<file path="src/rtl/fetch_controller.sv">
// Instruction fetch sequencer for the 5-stage RV32I pipeline: owns PCF, runs a
// single-outstanding req/gnt/rvalid handshake and drives the IF/ID register.
module fetch_controller #(
  parameter logic [31:0] RESET_PC  = 32'h0000_0000,
  parameter logic [31:0] NOP_INSTR = 32'h0000_0013
) (
  input  logic        clk,
  input  logic        rst,
  input  logic        StallF,
  input  logic        PCSrcE,
  input  logic [31:0] PCTargetE,
  output logic        imem_req,
  output logic [31:0] imem_addr,
  input  logic        imem_gnt,
  input  logic        imem_rvalid,
  input  logic [31:0] imem_rdata,
  output logic [31:0] PCF,
  output logic [31:0] InstrD,
  output logic [31:0] PCD,
  output logic [31:0] PCPlus4D,
  output logic        ValidD
);

  typedef enum logic [1:0] {
    S_REQ,
    S_WAIT,
    S_HOLD,
    S_DISCARD
  } state_t;

  state_t      state;
  state_t      state_next;
  logic [31:0] hold_buf;
  logic        deliver;
  logic        capture;
  logic [31:0] deliver_word;
  logic [31:0] redirect_pc;
  logic [31:0] pc_plus4;

  assign redirect_pc = {PCTargetE[31:2], 2'b00};
  assign pc_plus4    = PCF + 32'd4;
  assign imem_req    = (state == S_REQ) && !rst;
  assign imem_addr   = PCF;

  always_comb begin
    state_next   = state;
    deliver      = 1'b0;
    capture      = 1'b0;
    deliver_word = imem_rdata;

    if (PCSrcE) begin
      // A granted but unanswered request must still be drained, so the
      // redirect parks in DISCARD until its stale response shows up.
      unique case (state)
        S_REQ:     state_next = imem_gnt    ? S_DISCARD : S_REQ;
        S_WAIT:    state_next = imem_rvalid ? S_REQ     : S_DISCARD;
        S_HOLD:    state_next = S_REQ;
        S_DISCARD: state_next = imem_rvalid ? S_REQ     : S_DISCARD;
      endcase
    end else begin
      unique case (state)
        S_REQ: begin
          if (imem_gnt) state_next = S_WAIT;
        end
        S_WAIT: begin
          if (imem_rvalid) begin
            if (StallF) begin
              capture    = 1'b1;
              state_next = S_HOLD;
            end else begin
              deliver    = 1'b1;
              state_next = S_REQ;
            end
          end
        end
        S_HOLD: begin
          if (!StallF) begin
            deliver      = 1'b1;
            deliver_word = hold_buf;
            state_next   = S_REQ;
          end
        end
        S_DISCARD: begin
          if (imem_rvalid) state_next = S_REQ;
        end
      endcase
    end
  end

  always_ff @(posedge clk) begin
    if (rst) begin
      state    <= S_REQ;
      PCF      <= RESET_PC;
      hold_buf <= '0;
      InstrD   <= NOP_INSTR;
      PCD      <= '0;
      PCPlus4D <= '0;
      ValidD   <= 1'b0;
    end else begin
      state <= state_next;
      if (capture) hold_buf <= imem_rdata;

      if (PCSrcE) begin
        PCF    <= redirect_pc;
        InstrD <= NOP_INSTR;
        ValidD <= 1'b0;
      end else if (deliver) begin
        InstrD   <= deliver_word;
        PCD      <= PCF;
        PCPlus4D <= pc_plus4;
        ValidD   <= 1'b1;
        PCF      <= pc_plus4;
      end else if (!StallF) begin
        ValidD <= 1'b0;
      end
    end
  end

endmodule
</file>
<file path="config.mk">
export PLATFORM = asap7
export DESIGN_NAME = fetch_controller
export DESIGN_NICKNAME = d
export VERILOG_FILES = /design/src/rtl/fetch_controller.sv
export SDC_FILE = /design/constraint.sdc
export NUM_CORES = 1
export LEC_CHECK = 0
export BUFFER_PORTS_ARGS = -buffer_cell BUFx2_ASAP7_75t_R
export CORE_MARGIN = 1
export CORE_UTILIZATION = 50
export CORNER = BC
export CTS_BUF_LIST = BUFx4_ASAP7_75t_R
export DETAILED_ROUTE_END_ITERATION = 7
export PLACE_DENSITY = 0.84
export SLEW_MARGIN = 20
export SYNTH_ARGS = -nofsm -noshare
export SYNTH_HDL_FRONTEND = slang
export SYNTH_SLANG_ARGS = --single-unit
</file>
<file path="constraint.sdc">
# times in ps, capacitances in fF
create_clock -name clk -period 290 [get_ports clk]
set_input_delay 29 -clock clk [delete_from_list [all_inputs] [get_ports clk]]
set_output_delay 29 -clock clk [all_outputs]
set_load 10 [all_outputs]
</file>
## Word-level counts from Yosys, hierarchy flattened

Index checks and enable logic that the tools add are counted.
W data, S select, Z words.

- Bitwise logic cells: 1
- Reductions and logical operators: 8
- Multiplexer cells: 24
- Add/subtract/negate cells: 1
- Eq/ne operators: 8

Operator list:

| kind | count |
|---|---|
| $mux W32 | 4 |
| $add A32 B3 Y32 const B | 1 |
| $mux W2 | 8 |
| $ne A3 B3 Y1 const B | 4 |
| $mux W1 | 9 |
| $pmux W2 S4 | 1 |
| $pmux W2 S3 | 1 |
| $eq A2 B2 Y1 const B | 2 |
| $reduce_and A4 Y1 | 1 |
| $reduce_or A2 Y1 | 2 |
| $eq A2 B1 Y1 const B | 1 |
| $logic_not A2 Y1 | 1 |
| $ne A2 B1 Y1 const B | 1 |
| $pmux W1 S2 | 1 |
| $reduce_and A2 Y1 | 1 |
| $reduce_bool A2 Y1 | 1 |
| $logic_and A1 B1 Y1 | 1 |
| $logic_not A1 Y1 | 1 |
| $not A1 Y1 | 1 |

- Word-level logic and storage cells: 50
- Input bits: 70
- Output and inout port bits: 162
- Flip-flop bits (word level): 163

## Longest topological paths before layout

Gate-level depths: netlist (run 1).

- Depth in word-level cells: 6
- Gate-level depth with buffers: 10

## Worst setup path after synthesis (run 1)

OpenSTA, ideal clock, no wires.

- Kind: register to register
- From: reg PCF[3]
- To: reg PCPlus4D[28]
- Setup slack: 63.0 ps
- Cell stages (with the launch flop): 9
- Path buffers: 3
- Library setup time: 7.2 ps
- Data arrival time: 219.8 ps
- Cells stage by stage: DFFHQNx1 -> BUFx6f -> OR4x1 -> BUFx6f -> OR4x1 -> BUFx6f -> OR5x1 -> OA211x2 -> AO21x2

- Word-level cells in the longest chain between the ends: 1

RTL lines:

| what | RTL line | RTL |
|---|---|---|
| start, declared | 17 | `output logic [31:0] PCF,` |
| start signal, assigned | 104 | `PCF <= redirect_pc;` |
| start signal, assigned | 112 | `PCF <= pc_plus4;` |
| $add A32 B3 Y32 | 41 | `assign pc_plus4 = PCF + 32'd4;` |
| end signal, assigned | 110 | `PCPlus4D <= pc_plus4;` |
| end, declared | 20 | `output logic [31:0] PCPlus4D,` |

No other way between the ends.
A chain may end at the register's enable or synchronous reset.

## Worst setup path in the final report (run 1)

- From: reg PCF[2]
- To: reg PCF[21]

- Word-level cells in the longest chain between the ends: 3

RTL lines:

| what | RTL line | RTL |
|---|---|---|
| $add A32 B3 Y32 | 41 |  |
| $mux W32 | 107 | `end else if (deliver) begin` |
| $mux W32 | 103 | `if (PCSrcE) begin` |

No other way between the ends. The select of a mux whose other input is x is not followed.

==> qor.csv, run 1 <==
metric,value,unit
VDD IR max,4660,uV
Slew Limit Fails,0,
DP HPWL,1.84,mm
asr flop ratio synth,0,
max cap viols,0,
die height,17.0,um
Worst Setup Path Type,reg2reg,
Starting Density,0.508,
"area leader, netlist",DFFHQNx1,
Yosys top cell area share,0.406,
Worst slew margin,0.612,
most frequent CP cell,OR4x1,
synth unique cells,35,
routability congestion estimate,0.571,
crit path DAT,294,ps
largest net degree at the start of global routing,62,
"Top FF cell, synth",DFFHQNx1,
clk sinks,157,
Total Neg Setup Slack,0,ps
CP endpoint kind,flip-flop,
first drt pass iteration count,4,
"Seq/Total Area, Yosys",0.406,
post-route ant nets,0,
post-CTS sizing,0,
status,completed,
Startpoint Class,flip-flop,
layout filler cell count,1095,
ratio of cells with drive above 1 in the final layout,0.456,
critical-path cell with the highest stage delay,DFFHQNx1,
top-count cell post-synth,DFFHQNx1,
f_max,4030,MHz
Worst-path clk slew,22,ps
PortBufs,221,
clock buffer depth,2,
nets@finish,1205,
crit path time final,248,ps
CTS Root Cell,BUFx4,
mean routed wirelength per cell,2.04,um
DRC,0,
pwr/cell area,13300,nW/um^2
die area,290,um^2
GR Overflow Total,0,
synthesized area,113,um^2
antenna cells,0,
Vias/cell,6.99,
P_leak,83.1,nW
I/O pins,232,
Cell Rows,55,
min-delay worst type,in2reg,
Layout Cells excl Fill,1258,
Clock Latency Late Sink,59,ps
Yosys warnings,1,
synth cell count leaders,"DFFHQNx1 (157), INVx1 (141), NAND2x1 (114)",
number of setup violations in the final report,0,
CTS H-tree lvls,4,
CTS tree,done,
die width,17.0,um
Worst Max-Slew Pin Slew,124,ps
Tot GR Track Use,0.106,
Util after Layout,0.611,
final hold vios,0,
DRT iter0 DRCs,269,
RSZ-0062 raised after global routing,false,
Crit Path Max Fanout,10,
"Period Utilization, post-route",0.855,
Mean Syn Cell Area,0.125,um^2
WP data required,336,ps
post-synthesis cell count,904,
largest cells by area after synthesis,"DFFHQNx1 (41%), OA211x2 (11%), NAND2x1 (8.8%)",
core area,222,um^2
TritonCTS buffer count,17,
area delta synth->final,20.2,%
vias after detailed routing,8788,
placed insts,1150,
#FFs+latches synth,157,
crit-path cells,OR4x1 -> OR4x1 -> OR5x1 -> AO221x1 -> OAI21x1,
CP max stage delay,57,ps
first-pass GRT wire length,3.96,mm
vias in the first global route,8189,
Worst Skew,5.93,ps
Total Wirelength,2.57,mm
[logic make-up (layout without fill, tap and decap cells)]
logic type,Yosys count,in the layout,synth area share
compound gates,247,247,0.261
xor+xnor,6,6,0.00866
buf+inv,254,491,0.131
flops,157,157,0.406
other cells,1,8,0.000388
simple gates,239,239,0.194
[worst paths after layout]
check	startpoint	end	slack [ps]	depth (start not counted)
worst min-delay path	imem_rdata[10]	hold_buf[10]	3	3
worst min register to register	PCPlus4D[21]	PCPlus4D[21]	35	1
worst max-delay path	PCF[2]	PCF[21]	42	5
worst max register to register	PCF[2]	PCF[21]	42	5
[critical path, delay by kind of cell (launching register included)]
family	cells	cell delay (ps)
AND/OR/NAND/NOR	3	138
flip-flops	1	57
AO/OA/AOI/OAI	2	37
[power breakdown]
group	total, mW	switching (mW)	internal (mW)
Combinational	0.381	0.244	0.137
Clock	0.541	0.356	0.185
Sequential	0.881	0.0301	0.850
[metal layers]
layer	wire length [um]	global-route usage
M7	0	0
M6	0	0
M5	126	0.0329
M4	294	0.0366
M3	1240	0.210
M2	916	0.237
[state kept, by name (all words and copies together), names as in the netlist]
register	count
InstrD	32
hold_buf	32
PCD	30
PCF	30
PCPlus4D	30
state	2
ValidD	1
[placed cells by master (no fill, tap or decap), types with 20 or more instances in the layout]
| cell type | instances |
|---|---|
| AOI211x1 | 33 |
| NAND2x1 | 114 |
| OA211x2 | 102 |
| DFFHQNx1 | 157 |
| OR3x1 | 20 |
| INVx1 | 140 |
| BUFx2 | 297 |
| NOR2x1 | 24 |
| OA21x2 | 28 |
| OR4x1 | 20 |
| AO32x1 | 21 |
| AO21x1 | 32 |
[timing repair]
action / CTS / global route
hold endpoints to repair: 65 / 9
hold buffers: 67 / 9
setup endpoints to repair: 0 / 0
setup buffers: 0 / 0
[per-stage QoR]
stage	worst slack [ps]	instance area, um^2	hold WS, ps	power, mW
after CTS	45.3	135	1.22	1.80
after global placement	48.8	126	35.2	1.27
final	42.1	136	2.87	1.80
after floorplan	63.0	113	32.1	1.21
after detailed placement	47.4	126	35.1	1.27
after global routing	34.6	136	0.332	1.84
[area by class of cell]
| cell class | instances | area, um^2 | share of cell area |
|---|---|---|---|
| multi-input combinational | 492 | 52.3 | 0.386 |
| sequential | 157 | 45.8 | 0.338 |
| timing repair buffer | 318 | 23.8 | 0.176 |
| inverter | 141 | 6.18 | 0.0456 |
| tap | 110 | 3.21 | 0.0236 |
| clock inverter | 15 | 2.23 | 0.0164 |
| clock buffer | 17 | 1.74 | 0.0128 |
| tie | 8 | 0.350 | 0.00258 |
Note: power is estimated with default switching activity, not from simulation.
==> run 2, diff against run 1 <==
==> constraint.sdc (replaced) <==
# times in ps, capacitances in fF
create_clock -name clk -period 290 [get_ports clk]
set_input_delay 14.5 -clock clk [delete_from_list [all_inputs] [get_ports clk]]
set_output_delay 14.5 -clock clk [all_outputs]
set_load 10 [all_outputs]
==> qor.csv, run 2 (synthesized netlist as in run 1, its figures left out) <==
metric,value,unit,change
Worst slew margin,0.471,,-0.141
first-pass GRT wire length,4.24,mm,+7.1%
TritonCTS buffer count,17,,unchanged
WP data required,334,ps,-2 ps
ratio of cells with drive above 1 in the final layout,0.496,,+0.0408
worst setup path start,PCF[3],,
DP Area,126,um^2,unchanged
vias after detailed routing,9496,,+8.1%
cell family with the largest share of critical-path delay,simple AND/OR/NAND/NOR gates,,
clock share of power,0.290,,-0.010
core area,222,um^2,unchanged
Vias/cell,7.03,,+0.62%
number of setup violations in the final report,0,,unchanged
DRT iter0 DRCs,270,,+0.37%
nets@finish,1298,,+7.7%
Buf/Inv on CP,0,,unchanged
Final Instance Area,142,um^2,+4.8%
Switching Share,0.343,,-0.00637
CTS H-tree lvls,4,,unchanged
P_leak,87.9,nW,+5.8%
Total Power,1.81,mW,+0.58%
CTS tree,done,,
Worst R2R Start,PCF[3],,
Crit Path Max Fanout,10,,unchanged
die height,17.0,um,unchanged
CP Capture Point,PCF[21],,
biggest registers after layout,"InstrD (32), hold_buf (32)",,
Levels on crit path,5,,unchanged
VDD IR max,4160,uV,-11%
most frequent CP cell,OR4x1,,
clock buffer depth,2,,unchanged
antenna cells,0,,unchanged
Starting Density,0.508,,unchanged
largest net degree at the start of global routing,71,,+15%
Tot GR Track Use,0.113,,+0.00705
first drt pass iteration count,4,,unchanged
CP endpoint kind,flip-flop,,
sequential power share,0.486,,-0.003
area delta synth->final,25.9,%,
crit-path cells,OR4x1 -> OR4x1 -> OR5x1 -> AO221x1 -> OAI21x1,,
R2R Setup Slk,43,ps,about the same
Worst Max-Slew Pin Slew,169,ps,+45.0 ps
critical-path cell with the highest stage delay,DFFHQNx1,,
max cap viols,0,,unchanged
Worst Setup Path Type,reg2reg,,
Slew Limit Fails,0,,unchanged
sw power,622,uW,-1.3%
min-delay worst type,in2reg,,
placed insts,1150,,unchanged
final hold vios,0,,unchanged
Register-to-Register Path Depth,5,,unchanged
highest-count cells in the layout ignoring fill and taps,"BUFx2 (390), DFFHQNx1 (157), INVx1 (140)",,
pwr/cell area,12800,nW/um^2,-4.0%
clk sinks,157,,unchanged
crit path time final,247,ps,-1.07 ps
Clock Latency Late Sink,57,ps,about the same
die width,17.0,um,unchanged
Int Pwr,1.19,mW,+1.6%
Layout Cells excl Fill,1351,,+7.4%
reg-to-reg endpoint,PCF[21],,
PortBufs,221,,unchanged
post-CTS setup buffer count,0,,unchanged
"Period Utilization, post-route",0.851,,-0.00368
status,completed,,
DP HPWL,1.85,mm,+0.50%
DRC,0,,unchanged
Worst Skew,4.56,ps,-1.37 ps
mean routed wirelength per cell,2.01,um,-1.6%
GR Overflow Total,0,,unchanged
Cell Rows,55,,unchanged
f_max,4050,MHz,+0.43%
Total Wirelength,2.72,mm,+5.7%
Startpoint Class,flip-flop,,
Worst-path clk slew,22,ps,about the same
I/O pins,232,,unchanged
Logic pwr share,0.224,,+0.013
CTS Root Cell,BUFx4,,
die area,290,um^2,unchanged
vias in the first global route,8983,,+9.7%
Total Neg Setup Slack,0,ps,unchanged
routability congestion estimate,0.575,,+0.67%
"most common cell after layout, fill and taps aside",BUFx2,,
RSZ-0062 raised after global routing,false,,
post-route ant nets,0,,unchanged
crit path DAT,291,ps,-3 ps
CP max stage delay,57,ps,about the same
## run 2: cell count changes in the layout (fill, tap and decap cells not counted), sizes merged
| cell | delta |
|---|---|
| BUF | +94 |
| CKINVDC | -1 |
## run 2: worst reg2reg max path: stages (launching register included)
cell	delay, ps
DFFHQNx1	57
OR4x1	54
OR4x1	46
OR5x1	41
AO221x1	30
OAI21x1	8
## run 2: stage by stage
| stage | utilization | hold WS [ps] | worst slack, ps |
|---|---|---|---|
| floorplan | - | 17.6 | 63.0 |
| global placement | 0.568 | 31.0 | 49.2 |
| detailed placement | 0.568 | 30.9 | 48.7 |
| finish | 0.640 | 3.32 | 43.1 |
| CTS | 0.639 | 0.0701 | 46.1 |
| global route | 0.640 | 0.685 | 38.0 |
## run 2: worst min path at each step
stage	end	start	depth (start not counted)
final	PCF[8]	PCTargetE[8]	5
after CTS	hold_buf[2]	imem_rdata[2]	4
after floorplan	PCF[2]	PCTargetE[2]	2
after global routing	PCF[30]	PCTargetE[30]	5
after global placement	PCF[2]	PCTargetE[2]	3
after detailed placement	PCF[2]	PCTargetE[2]	3
## run 2: final cells by class
class / count / area, um^2
inverters: 141 / 6.18
flip-flops and latches: 157 / 45.8
clock inverters: 14 / 1.81
fillers: 1027 / 80.0
tie cells: 8 / 0.350
multi-input cells: 492 / 52.3
well taps: 110 / 3.21
clock buffers: 18 / 1.84
repair buffers: 411 / 30.6
## run 2: layer usage
layer  up-vias  track usage  wire, um
M4         171       0.0400       326
M3         700        0.227      1300
M2        4973        0.243       927
M6           0            0         0
M5           0       0.0416       161
M7           -            0         0
M1        3652            -         -
## run 2: power by group through the flow
stage	registers (mW)	clock network (mW)	logic, mW
finish	0.881	0.526	0.405
floorplan	0.906	0	0.301
global route	0.883	0.551	0.418
global placement	0.913	0	0.355
CTS	0.880	0.529	0.403
detailed placement	0.913	0	0.357
## run 2: what timing repair did
item | CTS | global route
endpoints found under the setup margin | 0 | 0
hold endpoints to repair | 105 | 1
gates resized for setup | 0 | 0
hold buffers | 168 | 1
